$ cat config.mk
export PLATFORM = asap7
export DESIGN_NAME = fft_peak_detect
export DESIGN_NICKNAME = d
export VERILOG_FILES = /design/src/rtl/fft_peak_detect.sv
export SDC_FILE = /design/constraint.sdc
export NUM_CORES = 1
export LEC_CHECK = 0
export BUFFER_PORTS_ARGS = -buffer_cell BUFx2_ASAP7_75t_R
export CAP_MARGIN = 20
export CORE_MARGIN = 1.5
export CORE_UTILIZATION = 54
export CORNER = TC
export CTS_BUF_LIST = BUFx8_ASAP7_75t_R
export CTS_CLUSTER_DIAMETER = 30
export DETAILED_ROUTE_END_ITERATION = 10
export PLACE_DENSITY = 0.8
export SKIP_CTS_REPAIR_TIMING = 1
export SYNTH_ARGS = -nofsm -noshare
export SYNTH_HDL_FRONTEND = slang
export SYNTH_SLANG_ARGS = --single-unit
export TNS_END_PERCENT = 20
$ cat constraint.sdc
# times in ps, capacitances in fF
create_clock -name sys_clk -period 390 [get_ports sys_clk]
set_input_delay 78 -clock sys_clk [delete_from_list [all_inputs] [get_ports sys_clk]]
set_output_delay 78 -clock sys_clk [all_outputs]
set_load 1 [all_outputs]
$ cat src/rtl/fft_peak_detect.sv
// Spectral peak detector: finds the strongest bin of each framed FFT
// magnitude-squared stream and reports index/energy once per good frame.
// Ports: sys_clk, sys_rst (sync, active-high); in_amp/in_valid/in_sop/in_eop
// input beats; peak_idx/peak_amp/peak_valid result; frame_err pulse on bad
// framing; frame_cnt good-frame count; busy while a frame is in progress.
// Option: define FFT_PEAK_SKIP_DC_EN to exclude bins 0 and 1 from the search.
module fft_peak_detect #(
  parameter int N     = 1024,
  parameter int IDX_W = 10,
  parameter int AMP_W = 25
) (
  input  logic             sys_clk,
  input  logic             sys_rst,
  input  logic [AMP_W-1:0] in_amp,
  input  logic             in_valid,
  input  logic             in_sop,
  input  logic             in_eop,
  output logic [IDX_W-1:0] peak_idx,
  output logic [AMP_W-1:0] peak_amp,
  output logic             peak_valid,
  output logic             frame_err,
  output logic [15:0]      frame_cnt,
  output logic             busy
);

  typedef enum logic {IDLE, ACC} state_t;

  localparam logic [IDX_W-1:0] LAST = IDX_W'(N - 1);

  state_t           state;
  state_t           state_next;
  logic [IDX_W-1:0] cnt;
  logic [IDX_W-1:0] bin;
  logic [AMP_W-1:0] run_max;
  logic [IDX_W-1:0] run_idx;
  logic [AMP_W-1:0] init_max;
  logic [IDX_W-1:0] init_idx;

  logic start;
  logic both;
  logic acc_beat;
  logic good;
  logic err;
  logic search;
  logic upd;

  // Beat classification. bin is the index of the current beat in ACC.
  always_comb begin
    bin      = cnt + 1'b1;
    start    = in_valid && in_sop && !in_eop;
    both     = in_valid && in_sop && in_eop;
    acc_beat = in_valid && (state == ACC) && !in_sop;
    good     = acc_beat && in_eop && (bin == LAST);
    err      = both
            || (in_valid && in_sop && (state == ACC))
            || (acc_beat && in_eop && (bin != LAST))
            || (acc_beat && !in_eop && (bin == LAST));
`ifdef FFT_PEAK_SKIP_DC_EN
    // Bin 0 never reaches this path; bin 1 is DC leakage.
    search   = !bin[IDX_W-1] && (bin != IDX_W'(1));
    init_max = '0;
    init_idx = IDX_W'(2);
`else
    // Upper half mirrors the lower half for a real input.
    search   = !bin[IDX_W-1];
    init_max = in_amp;
    init_idx = '0;
`endif
    upd      = acc_beat && !in_eop && search && (in_amp > run_max);
  end

  always_ff @(posedge sys_clk) begin
    if (sys_rst) state <= IDLE;
    else         state <= state_next;
  end

  always_comb begin
    state_next = state;
    unique case (state)
      IDLE: begin
        if (start) state_next = ACC;
      end
      ACC: begin
        if (start)
          state_next = ACC;
        else if (both)
          state_next = IDLE;
        else if (acc_beat && (in_eop || bin == LAST))
          state_next = IDLE;
      end
      default: state_next = IDLE;
    endcase
  end

  always_comb begin
    busy = (state == ACC);
  end

  always_ff @(posedge sys_clk) begin
    if (sys_rst) begin
      cnt        <= '0;
      run_max    <= '0;
      run_idx    <= '0;
      peak_idx   <= '0;
      peak_amp   <= '0;
      peak_valid <= 1'b0;
      frame_err  <= 1'b0;
      frame_cnt  <= '0;
    end else begin
      peak_valid <= good;
      frame_err  <= err;
      if (start) begin
        cnt     <= '0;
        run_max <= init_max;
        run_idx <= init_idx;
      end else if (acc_beat) begin
        cnt <= bin;
        if (upd) begin
          run_max <= in_amp;
          run_idx <= bin;
        end
      end
      if (good) begin
        peak_idx  <= run_idx;
        peak_amp  <= run_max;
        frame_cnt <= frame_cnt + 16'd1;
      end
    end
  end

endmodule

**Word-level counts from Yosys, hierarchy flattened**

Cells that the tools add are included.

- Add/sub/neg operators: 2
- Multipliers: 0
- Divide/modulo/power cells: 0
- Magnitude comparators: 1
- Equality and inequality tests: 2
- Shift-type cells: 0
- Mux-type cells: 8
- Bitwise logic cells: 1
- Reduce and logical (&&, ||, !) cells: 26

Operator list:

| operator | count |
|---|---|
| 25-bit 2-to-1 mux | 3 |
| 25-bit > comparator | 1 |
| 16-bit by 1-bit adder with 16-bit output, second input constant | 1 |
| 1-bit logical AND | 14 |
| 10-bit by 1-bit adder with 10-bit output, second input constant | 1 |
| 10-bit equality test, second input constant | 1 |
| 10-bit inequality test, second input constant | 1 |
| 1-bit logical OR | 4 |
| 1-bit 2-to-1 mux | 4 |
| 2-bit AND reduction | 2 |
| 2-bit nonzero test | 2 |
| 1-bit logical NOT | 3 |
| 1-bit one-hot mux with 2 select lines | 1 |
| 2-bit OR reduction | 1 |
| 1-bit NOT | 1 |

- Flip-flop bits (word level): 99
- Latch bits: 0
- Memory bits (writable): 0
- ROM bits: 0
- Input port bits: 30
- Output and inout bits: 54
- Word-level logic and storage cells: 49
- Memories: 0

**Depth between registers and ports, before layout**

Gate-level depths: netlist (run 1).

- Word-level depth: 8
- Mapped depth: 9
- Mapped depth without buffers: 7

**Worst setup path before layout (run 1)**

No wires, ideal clock.

- Path kind: reg-to-reg
- Start point: register cnt[3]
- End point: register run_idx[1]
- Library setup time: 20.2 ps
- Arrival time: 388.9 ps
- Data required time: 369.8 ps
- Path slack: -19.1 ps
- Cell stages (with the launch flop): 10
- Buffers on the path: 2
- Clock period less this slack: 409.1 ps
- Cells stage by stage: DFFHQNx1 -> BUFx6f -> OR5x1 -> OR3x1 -> OR3x1 -> XOR2x2 -> NOR3x1 -> NAND2x1 -> BUFx2 -> OA211x2

- Cells in the longest elaborated chain, start to end: 5

RTL lines:

| what | line | RTL |
|---|---|---|
| from (decl) | 32 | `logic [IDX_W-1:0] cnt;` |
| from (signal assigned) | 117 | `cnt <= bin;` |
| 10-bit by 1-bit adder with 10-bit output | 49 | `bin = cnt + 1'b1;` |
| 1-bit logical NOT | 65 | `search = !bin[IDX_W-1];` |
| 1-bit logical AND (2 in series) | 69 | `upd = acc_beat && !in_eop && search && (in_amp > run_max);` |
| 2-bit AND reduction (no source line) | -- |  |
| to (signal assigned) | 115 | `run_idx <= init_idx;` |
| to (signal assigned) | 120 | `run_idx <= bin;` |
| to (decl) | 35 | `logic [IDX_W-1:0] run_idx;` |

Every way passes these cells.
A chain may end at the register's enable or synchronous reset.

**Final worst setup path (run 1)**

- Start point: register cnt[3]
- End point: register frame_cnt[15]

- Cells in the longest elaborated chain, start to end: 3

RTL lines:

| what | line | RTL |
|---|---|---|
| 10-bit by 1-bit adder with 10-bit output | 49 |  |
| 10-bit equality test | 53 | `good = acc_beat && in_eop && (bin == LAST);` |
| 1-bit logical AND | 53 |  |
| to (signal assigned) | 126 | `frame_cnt <= frame_cnt + 16'd1;` |
| to (decl) | 22 | `output logic [15:0] frame_cnt,` |

Every way passes these cells.

==> results.md, run 1 <==
* Outcome: finished, final reports clean
* Port Buffer Count at 83
* Chip Width at 14.7 µm
* Synth top area share at between 30% and 40%
* Mapped Nets at a little under 600
* Leading area contributor after synthesis: DFFHQNx1
* Cells after Synth at between 500 and 600
* Skew final at between 5 and 6 ps
* GR Util M4 at under 10%
* DP Worst Slack at ~4.1 ps
* M3 Use GR at roughly 16%
* Die H at around 15 µm
* Worst Setup Start Kind: flop
* CTS max path bufs at 2
* I/O pin cnt at between 80 and 90
* Crit-path max FO at 4
* Worst hold path type: in2reg
* Hold Fails Final Rpt at 0
* Clock root cell: BUFx8
* Critical path arrival at around 420 ps
* Later-pin clock latency in the skew report at roughly 57 ps
* Final period util at 97.9%
* GR Overflow Total at 0
* Synth top area cells: DFFHQNx1 39%, OA211x2 7.7%, AOI221x1 7.2%
* Fin crit period at between 300 and 400 ps
* Worst Setup Path Type: reg2reg
* Largest net degree at the start of global routing at 54
* First-pass GRT wire length at 2.27 mm
* CP max-delay cell: DFFHQNx1
* TritonRoute pass-1 iters at 4
* Vias in the first global route at approximately 4,800
* Fmax at between 2 and 3 GHz
* Post-layout nets at around 680
* PnR worst setup slack at slightly above 8 ps
* H-Tree Level Count at 3
* Total Routing Usage GR at a little over 8%
* Mapped cell area at between 70 and 80 µm²
* Routed Antenna Nets at 0
* Unrepaired setup endpoints after global routing: no
* Inserted Clock Buffers at 9
* Die area at 216 µm²
* Synth cell types at 30
* DRC at 0
* Ratio of cells with drive above 1 in the final layout at a little over two fifths
* Gpl congestion at about 0.56
* Clock sink count at 99
* Critical Path, Cell by Cell: OR4x1 > OR5x1 > OR4x1 > OR4x1 > OR5x1 > OR4x1 > NAND2x1
* Synth warnings at 1
* Slowest Stage Delay on Critical Path at 63 ps
* Initial DRC count at between 100 and 150
* Max-cap violations at 0
* Vias after detailed routing at ~5,200
* Slew @ Worst Pin at roughly 120 ps
* # rows at 42
* Max-slew violation count at 0
* GRT M2 Usage at between 10% and 20%
* Core Area at ~130 µm²
* HPWL after DPL at ~1.1 mm
* Leakage Power at about 83 nW
* Syn Area/Cell at 0.132 µm²
* Max VDD drop at between 3000 and 4000 µV
* FF+latch count, synth at a little under 100
* CTS tree: built
* Register area share after synthesis at around two fifths
* Wirelength per Cell at around 1.9 µm
* Most frequent cells in the layout: 99 x DFFHQNx1, 98 x INVx1, 83 x BUFx2
* Crit path top cell by count: OR4x1
* Commonest non-fill, non-tap cell in the layout: DFFHQNx1
* Final setup viols at 0
* Worst-path clk slew at 21 ps
* Rel. slew slack at 62.2%
* Inserted Diodes at 0
* Worst setup EP type: flop
* Vias/cell at about 7.0
* PwrDens at ~6700 mW/mm²
* GRT busiest layer: M2
* PnR Total Power at between 500 and 600 µW
* Initial Util at around 56%
* Routed WL at between 1 and 1.5 mm
* Worst endpoint required time at approximately 430 ps
* Layout area overhead at 16.5%
cells in the mapped netlist:
| master | number |
|---|---|
| BUFx3 | 1 |
| AND3x1 | 20 |
| AO22x1 | 5 |
| AOI21x1 | 1 |
| OR2x2 | 7 |
| OR4x1 | 8 |
| OR3x1 | 17 |
| OR3x2 | 1 |
| BUFx6f | 3 |
| OA211x2 | 49 |
| AO21x1 | 13 |
| AO221x1 | 7 |
| XNOR2x2 | 10 |
| INVx1 | 98 |
| MAJx2 | 2 |
| NOR3x1 | 2 |
| AND5x1 | 6 |
| OAI21x1 | 13 |
| BUFx2 | 29 |
| AND2x2 | 39 |
| XOR2x2 | 25 |
| NOR2x1 | 6 |
| OR5x1 | 4 |
| AOI221x1 | 26 |
| OA22x2 | 2 |
| AND4x1 | 3 |
| DFFHQNx1 | 99 |
| AO31x2 | 2 |
| OA21x2 | 14 |
| NAND2x1 | 47 |
routing by layer:
layer / wire [µm] / part of all wire, %
M6: 0 / 0
M2: 573 / 40
M4: 128 / 9.0
M3: 674 / 47
M5: 47 / 3.3
M7: 0 / 0
stage by stage:
step | hold slack [ps] | cell area [µm²] | setup TNS, ps | util, % | std cells
after detailed placement | 60.2 | 83.1 | 0 | 62.8 | 725
final | 40.9 | 86.2 | 0 | 65.1 | 743
after floorplan | 57.6 | 74.2 | -109 | - | 559
after global placement | 59.0 | 83.1 | 0 | 62.8 | 725
after CTS | 38.0 | 86.0 | 0 | 65.0 | 741
after global routing | 38.4 | 86.2 | 0 | 65.1 | 743
area by class of cell:
| type | instances | area (µm²) |
|---|---|---|
| inverter | 98 | 4.29 |
| clock inverter | 7 | 1.34 |
| clock buffer | 9 | 1.57 |
| multi-input combinational | 329 | 38.3 |
| tap | 84 | 2.45 |
| timing repair buffer | 117 | 9.32 |
| sequential | 99 | 28.9 |
| fill | 661 | 46.1 |
flip-flops by register name (all words and copies together), names as in the netlist:
signal and count:
frame_cnt 16, run_idx 10, peak_idx 10, peak_valid 1
frame_err 1, cnt 10, run_max 25, busy 1
peak_amp 25
worst max-delay path: cells and delay by family (launching register included):
family | cells | cell delay [ps]
and+or+nand+nor | 7 | 304
DFF | 1 | 63
worst paths after layout:
| check | slack, ps | cells past startpoint | end | start |
|---|---|---|---|---|
| setup / recovery | 8 | 7 | frame_cnt[15]$_SDFFE_PP0P_ | cnt[3]$_SDFFE_PP0P_ |
| hold / removal | 41 | 2 | frame_err$_SDFF_PP0_ | in_valid |
| setup reg to reg | 8 | 7 | frame_cnt[15]$_SDFFE_PP0P_ | cnt[3]$_SDFFE_PP0P_ |
| hold reg to reg | 60 | 2 | run_idx[9]$_SDFFE_PP0P_ | run_idx[9]$_SDFFE_PP0P_ |
cells by family (layout without fill, tap and decap cells):
kind of cell             Yosys count  count (layout)  synth area share (%)
XOR/XNOR                          35              35                  7.59
buffers and inverters            131             231                  9.37
AND/OR/NAND/NOR                  160             160                  19.8
adder cells (fa/ha/maj)            2               2                 0.355
AO/OA/AOI/OAI                    132             132                  23.9
flip-flops                        99              99                  39.0
where the power goes:
part	switching [mW]	total, mW	internal, mW
Clock	0.116	0.206	0.0901
Combinational	0.0295	0.0622	0.0326
Sequential	0.00672	0.313	0.306
Note: power is estimated with default switching activity, not from simulation.
==> run 2: changes to the inputs <==
==> constraint.sdc (replaced) <==
# times in ps, capacitances in fF
create_clock -name sys_clk -period 310 [get_ports sys_clk]
set_input_delay 62 -clock sys_clk [delete_from_list [all_inputs] [get_ports sys_clk]]
set_output_delay 62 -clock sys_clk [all_outputs]
set_load 1 [all_outputs]
==> run 2 against run 1 <==
  * The flow now finishes with violations (setup timing)
  * Critical endpoint is now run_max[6]$_SDFFE_PP0P_
  * Wire length grew 6.3%
  * Global-route usage up 0.60 points
  * Combinational power up 58%
==> results.md, run 2 (same netlist as run 1, synthesis figures left out) <==
* Commonest non-fill, non-tap cell in the layout: DFFHQNx1
* Critical path arrival at 421 ps (-3 ps)
* Slew @ Worst Pin at 118 ps (-2.96 ps)
* Final setup TNS at -2853 ps (-2853 ps)
* Fin crit period at 374 ps (-7.28 ps)
* DRC at 0 (unchanged)
* GR Overflow Total at 0 (unchanged)
* I/O pin cnt at 84 (unchanged)
* Unrepaired setup endpoints after global routing: yes
* Total Routing Usage GR at 8.70% (+0.60 points)
* Worst Setup Start Kind: flop
* Leakage Power at 95.0 nW (+14%)
* First-pass GRT wire length at 2.45 mm (+7.7%)
* Gpl congestion at 0.582 (+4.9%)
* Max-slew violation count at 0 (unchanged)
* Most frequent cells in the layout: 99 x DFFHQNx1, 98 x INVx1, 86 x BUFx3
* Inserted Diodes at 0 (unchanged)
* Routed Antenna Nets at 0 (unchanged)
* Hold_sp: in_valid
* M4 Routed Length at 141 µm (+10%)
* Die area at 216 µm² (unchanged)
* Initial DRC count at 98 (-6.7%)
* Max VDD drop at 3850 µV (+20%)
* Largest net degree at the start of global routing at 54 (unchanged)
* Rel. slew slack at 63.2% (+0.93 points)
* Worst-path clk slew at 20 ps (about the same)
* Crit Reg-Reg Endpoint: run_max[6]$_SDFFE_PP0P_
* Later-pin clock latency in the skew report at 57 ps (about the same)
* Clock sink count at 99 (unchanged)
* Skew final at 4.38 ps (-0.631 ps)
* Vias/cell at 6.86 (-1.3%)
* Outcome: finished, violations left
* Core Area at 132 µm² (unchanged)
* HPWL after DPL at 1.15 mm (+9.2%)
* Final setup viols at 83 (+83)
* Hold worst-path end: frame_err$_SDFF_PP0_
* Hold Fails Final Rpt at 0 (unchanged)
* Fmax at 2.67 GHz (+1.9%)
* FF-to-FF Start: cnt[2]$_SDFFE_PP0P_
* DR WL M3 at 729 µm (+8.2%)
* Crit-path max FO at 15 (+11)
* Final period util at 121% (+23 points)
* Inserted Clock Buffers at 9 (unchanged)
* Ratio of cells with drive above 1 in the final layout at 48.4% (+5.0 points)
* Wl on M2 at 592 µm (+3.3%)
* Port Buffer Count at 83 (unchanged)
* Worst setup EP type: flop
* Vias in the first global route at 5,268 (+11%)
* Chip Width at 14.7 µm (unchanged)
* Wirelength per Cell at 1.87 µm (-2.2%)
* Vias after detailed routing at 5,540 (+7.2%)
* PnR worst setup slack at -64.4 ps (-72.7 ps)
* Die H at 14.7 µm (unchanged)
* Failing checks: setup timing
* CTS max path bufs at 2 (unchanged)
* Post-layout nets at 748 (+9.4%)
* Worst Setup Path Type: reg2reg
* Routed WL at 1.51 mm (+6.3%)
* R2r setup slk at -64 ps (-73 ps)
* Max-cap violations at 0 (unchanged)
* Hold Path Stages at 2 (unchanged)
* Largest registers: peak_amp: 25 flops, run_max: 25 flops, frame_cnt: 16 flops
* H-Tree Level Count at 3 (unchanged)
* Worst endpoint required time at 357 ps (-76 ps)
* Layout area overhead at 24.1%
* Worst hold path type: in2reg
* Fin util at 69.3% (+4.2 points)
* Worst Setup SP: cnt[2]$_SDFFE_PP0P_
* # rows at 42 (unchanged)
* Clock root cell: BUFx8
* Worst Reg-to-Reg Cells at 9 (+2)
* Initial Util at 55.9% (unchanged)
* TritonRoute pass-1 iters at 4 (unchanged)
* PwrDens at 8060 mW/mm² (+20%)
* PnR Total Power at 739 µW (+27%)
* CTS tree: built
-- run 2: worst max-delay path by stage --
stage	cells past startpoint	slack, ps	end
3_5_place_dp	7	-64	frame_cnt[15]$_SDFFE_PP0P_
3_3_place_gp	7	-56	frame_cnt[15]$_SDFFE_PP0P_
2_1_floorplan	9	-85	run_max[0]$_SDFFE_PP0P_
4_1_cts	9	-65	run_max[6]$_SDFFE_PP0P_
6_report	9	-64	run_max[6]$_SDFFE_PP0P_
5_1_grt	9	-74	run_max[6]$_SDFFE_PP0P_
-- run 2: final cells by class --
| type | count | area (µm²) |
|---|---|---|
| Timing Repair Buffer | 181 | 15.4 |
| Sequential cell | 99 | 28.9 |
| Clock inverter | 7 | 0.831 |
| Clock buffer | 9 | 1.57 |
| Multi-Input combinational cell | 329 | 38.3 |
| Inverter | 98 | 4.29 |
| Fill cell | 676 | 40.5 |
| Tap cell | 84 | 2.45 |
-- run 2: through the flow --
| stage | setup WS (ps) | instances | hold slack [ps] | area [µm²] |
|---|---|---|---|---|
| after global placement | -56.1 | 788 | 59.4 | 88.9 |
| after CTS | -65.4 | 804 | 21.0 | 91.3 |
| after detailed placement | -63.7 | 788 | 60.3 | 88.9 |
| after floorplan | -85.1 | 559 | 57.6 | 74.3 |
| final | -64.4 | 807 | 22.0 | 91.7 |
| after global routing | -74.1 | 807 | 20.3 | 91.7 |
-- run 2: worst max-delay path, stage by stage (launching register included) --
cell      delay (ps)
DFFHQNx1          63
OR5x1             57
BUFx3             26
OR3x1             31
OR3x1             34
XOR2x2            37
OR3x2             39
OAI21x1           21
BUFx6f            31
AOI221x1          23
-- run 2: power by group --
part	internal (mW)	switching, mW	leakage, nW	total, mW
combinational	0.0542	0.0439	70.3	0.0982
sequential	0.385	0.00564	21.8	0.391
clock	0.111	0.140	2.88	0.251
total	0.550	0.189	95.0	0.739
-- run 2: layer usage --
metal / GRT usage, % / vias to the layer above / part of all wire [%]
M1: - / 2216 / -
M2: 19.5 / 2990 / 39
M3: 17.3 / 286 / 48
M4: 2.72 / 48 / 9.3
M5: 2.81 / 0 / 3.2
M6: 0 / 0 / 0
M7: 0 / - / 0
==> run 3: changes to the inputs <==
--- a/config.mk
+++ b/config.mk
@@ -13,6 +13,7 @@
 export CTS_BUF_LIST = BUFx8_ASAP7_75t_R
 export CTS_CLUSTER_DIAMETER = 30
 export DETAILED_ROUTE_END_ITERATION = 10
+export GPL_TIMING_DRIVEN = 0
 export PLACE_DENSITY = 0.8
 export SKIP_CTS_REPAIR_TIMING = 1
 export SYNTH_ARGS = -nofsm -noshare
==> run 3 against run 2 <==
  * The run still ends with setup timing unresolved
  * Global-route usage shrank 0.43 points
  * Clock power down 2%
  * Setup slack lost 36 ps
  * Via count down 5.6%
  * Final area decreased by 4.7%
  * Hold slack gained 0.44 ps
  * Critical path depth down 1
  * First-iteration DRC count increased by 51%
  * Register-to-register slack got worse by 36 ps
  * Critical path type unchanged
  * Critical endpoint is now frame_cnt[15]$_SDFFE_PP0P_
==> results.md, run 3 (same netlist as run 1, synthesis figures left out) <==
* DP Area at 82.8 µm² (-6.9%)
* Commonest non-fill, non-tap cell in the layout: BUFx2
* Inserted Clock Buffers at 9 (unchanged)
* HPWL after DPL at 1.10 mm (-4.3%)
* Routed WL at 1.46 mm (-3.5%)
* Chip Width at 14.7 µm (unchanged)
* Die area at 216 µm² (unchanged)
* DRC at 0 (unchanged)
* Total Routing Usage GR at 8.26% (-0.43 points)
* Die H at 14.7 µm (unchanged)
* Worst endpoint required time at 352 ps (-5 ps)
* Worst Reg-to-Reg Cells at 8 (-1)
* CTS tree: built
* Worst Setup Start Kind: flop
* Worst setup EP type: flop
* Port Buffer Count at 83 (unchanged)
* Layout area overhead at 18.2%
* CTS max path bufs at 2 (unchanged)
* Fill cells at 674 (-0.30%)
* Fmax at 2.44 GHz (-8.7%)
* # rows at 42 (unchanged)
* Fin crit period at 410 ps (+35.8 ps)
* Critical Path, Cell by Cell: BUFx6f > OR5x1 > OA21x2 > OR4x1 > OR4x1 > OR5x1 > OR4x1 > NAND2x1
* PnR worst setup slack at -100 ps (-35.8 ps)
* Ratio of cells with drive above 1 in the final layout at 44.8% (-3.6 points)
* Core Area at 132 µm² (unchanged)
* Slowest Stage Delay on Critical Path at 62 ps (about the same)
* Hold_sp: in_valid
* Skew final at 3.42 ps (-0.961 ps)
* PwrDens at 8230 mW/mm² (+2.1%)
* Hold Fails Final Rpt at 0 (unchanged)
* Clock root cell: BUFx8
* Most frequent cells in the layout: 101 x BUFx2, 100 x INVx1, 97 x DFFHQNx1
* Worst Setup Path Type: reg2reg
* TritonRoute pass-1 iters at 3 (-1)
* Crit Reg-Reg Endpoint: frame_cnt[15]$_SDFFE_PP0P_
* GR Overflow Total at 0 (unchanged)
* PnR Total Power at 719 µW (-2.8%)
* Max-slew violation count at 0 (unchanged)
* H-Tree Level Count at 3 (unchanged)
* Max VDD drop at 3600 µV (-6.6%)
* Outcome: finished, violations left
* Leakage Power at 87.5 nW (-7.9%)
* Final setup viols at 88 (+6.0%)
* Unrepaired setup endpoints after global routing: yes
* Largest registers: peak_amp: 25 flops, run_max: 25 flops, frame_cnt: 16 flops
* Post-layout nets at 701 (-6.3%)
* Gpl congestion at 0.570 (-2.1%)
* Final period util at 132% (+12 points)
* Max-cap violations at 0 (unchanged)
* I/O pin cnt at 84 (unchanged)
* Vias/cell at 6.88 (+0.26%)
* Final Cell Area at 87.4 µm² (-4.7%)
* Failing checks: setup timing
* R2r setup slk at -100 ps (-36 ps)
* Largest net degree at the start of global routing at 16 (-70%)
* Crit path top cell by count: OR4x1
* Hold_ws at 22.4 ps (+0.436 ps)
* Hold Path Stages at 2 (unchanged)
* Later-pin clock latency in the skew report at 56 ps (about the same)
* First-pass GRT wire length at 2.30 mm (-6.1%)
* Initial Util at 55.9% (unchanged)
* Slew @ Worst Pin at 71.1 ps (-46.9 ps)
* Vias after detailed routing at 5,231 (-5.6%)
* CP max-delay cell: OR5x1
* Inserted Diodes at 0 (unchanged)
* Rel. slew slack at 77.8% (+15 points)
* Clock sink count at 99 (unchanged)
* Routed Antenna Nets at 0 (unchanged)
* Vias in the first global route at 4,922 (-6.6%)
* Wirelength per Cell at 1.92 µm (+2.5%)
* FF-to-FF Start: cnt[3]$_SDFFE_PP0P_
* Worst-path clk slew at 19 ps (about the same)
* Hold worst-path end: frame_err$_SDFF_PP0_
* Crit-path max FO at 5 (-10)
* Critical path arrival at 452 ps (+31 ps)
* Initial DRC count at 148 (+51%)
* Worst hold path type: in2reg
-- run 3: cell count changes in the layout (fill, tap and decap cells not counted), sizes merged --
cell and delta:
CKINVDC -1, BUF -46
-- run 3: layout make-up --
cell class | instances | area, µm² | share of cell area, %
inverters | 98 | 4.29 | 4.91
clock buffers | 10 | 1.75 | 2.00
clock inverters | 6 | 0.394 | 0.451
multi-input cells | 329 | 38.3 | 43.9
plain buffers | 33 | 3.65 | 4.17
repair buffers | 101 | 7.63 | 8.73
flip-flops and latches | 99 | 28.9 | 33.1
well taps | 84 | 2.45 | 2.80
-- run 3: routing by layer --
layer	up-vias	wire length (µm)	GRT usage, %
M3	289	687	16.0
M6	0	0	0
M7	-	0	0
M1	2122	-	-
M5	0	57	3.21
M4	49	135	2.96
M2	2771	579	18.3
-- run 3: critical path: cells and delay by family, from the launching register on --
family	cells	cell delay [ps]
and+or+nand+nor	6	284
AOI/OAI and AO/OA	1	34
DFF	1	54
buffers and inverters	1	23
-- run 3: power breakdown --
group	switching (mW)	internal, mW
Combinational	0.0379	0.0417
Clock	0.128	0.116
Sequential	0.00857	0.386
-- run 3: stage by stage --
| step | instances | setup WS (ps) | util (%) | TNS, ps |
|---|---|---|---|---|
| floorplan | 559 | -85.1 | - | -4272 |
| global placement | 726 | -115 | 62.6 | -6650 |
| detailed placement | 726 | -118 | 62.6 | -6782 |
| CTS | 742 | -124 | 64.2 | -7004 |
| global route | 760 | -108 | 66.1 | -5795 |
| finish | 760 | -100 | 66.1 | -5093 |
-- run 3: worst max path at each step --
stage	from	endpoint	slack, ps	cells after the start
floorplan	cnt[0]$_SDFFE_PP0P_	run_max[0]$_SDFFE_PP0P_	-85	9
global placement	cnt[0]$_SDFFE_PP0P_	run_max[11]$_SDFFE_PP0P_	-115	9
detailed placement	cnt[0]$_SDFFE_PP0P_	run_max[11]$_SDFFE_PP0P_	-118	9
CTS	cnt[0]$_SDFFE_PP0P_	run_max[11]$_SDFFE_PP0P_	-124	9
global route	cnt[3]$_SDFFE_PP0P_	frame_cnt[15]$_SDFFE_PP0P_	-108	8
finish	cnt[3]$_SDFFE_PP0P_	frame_cnt[15]$_SDFFE_PP0P_	-100	8
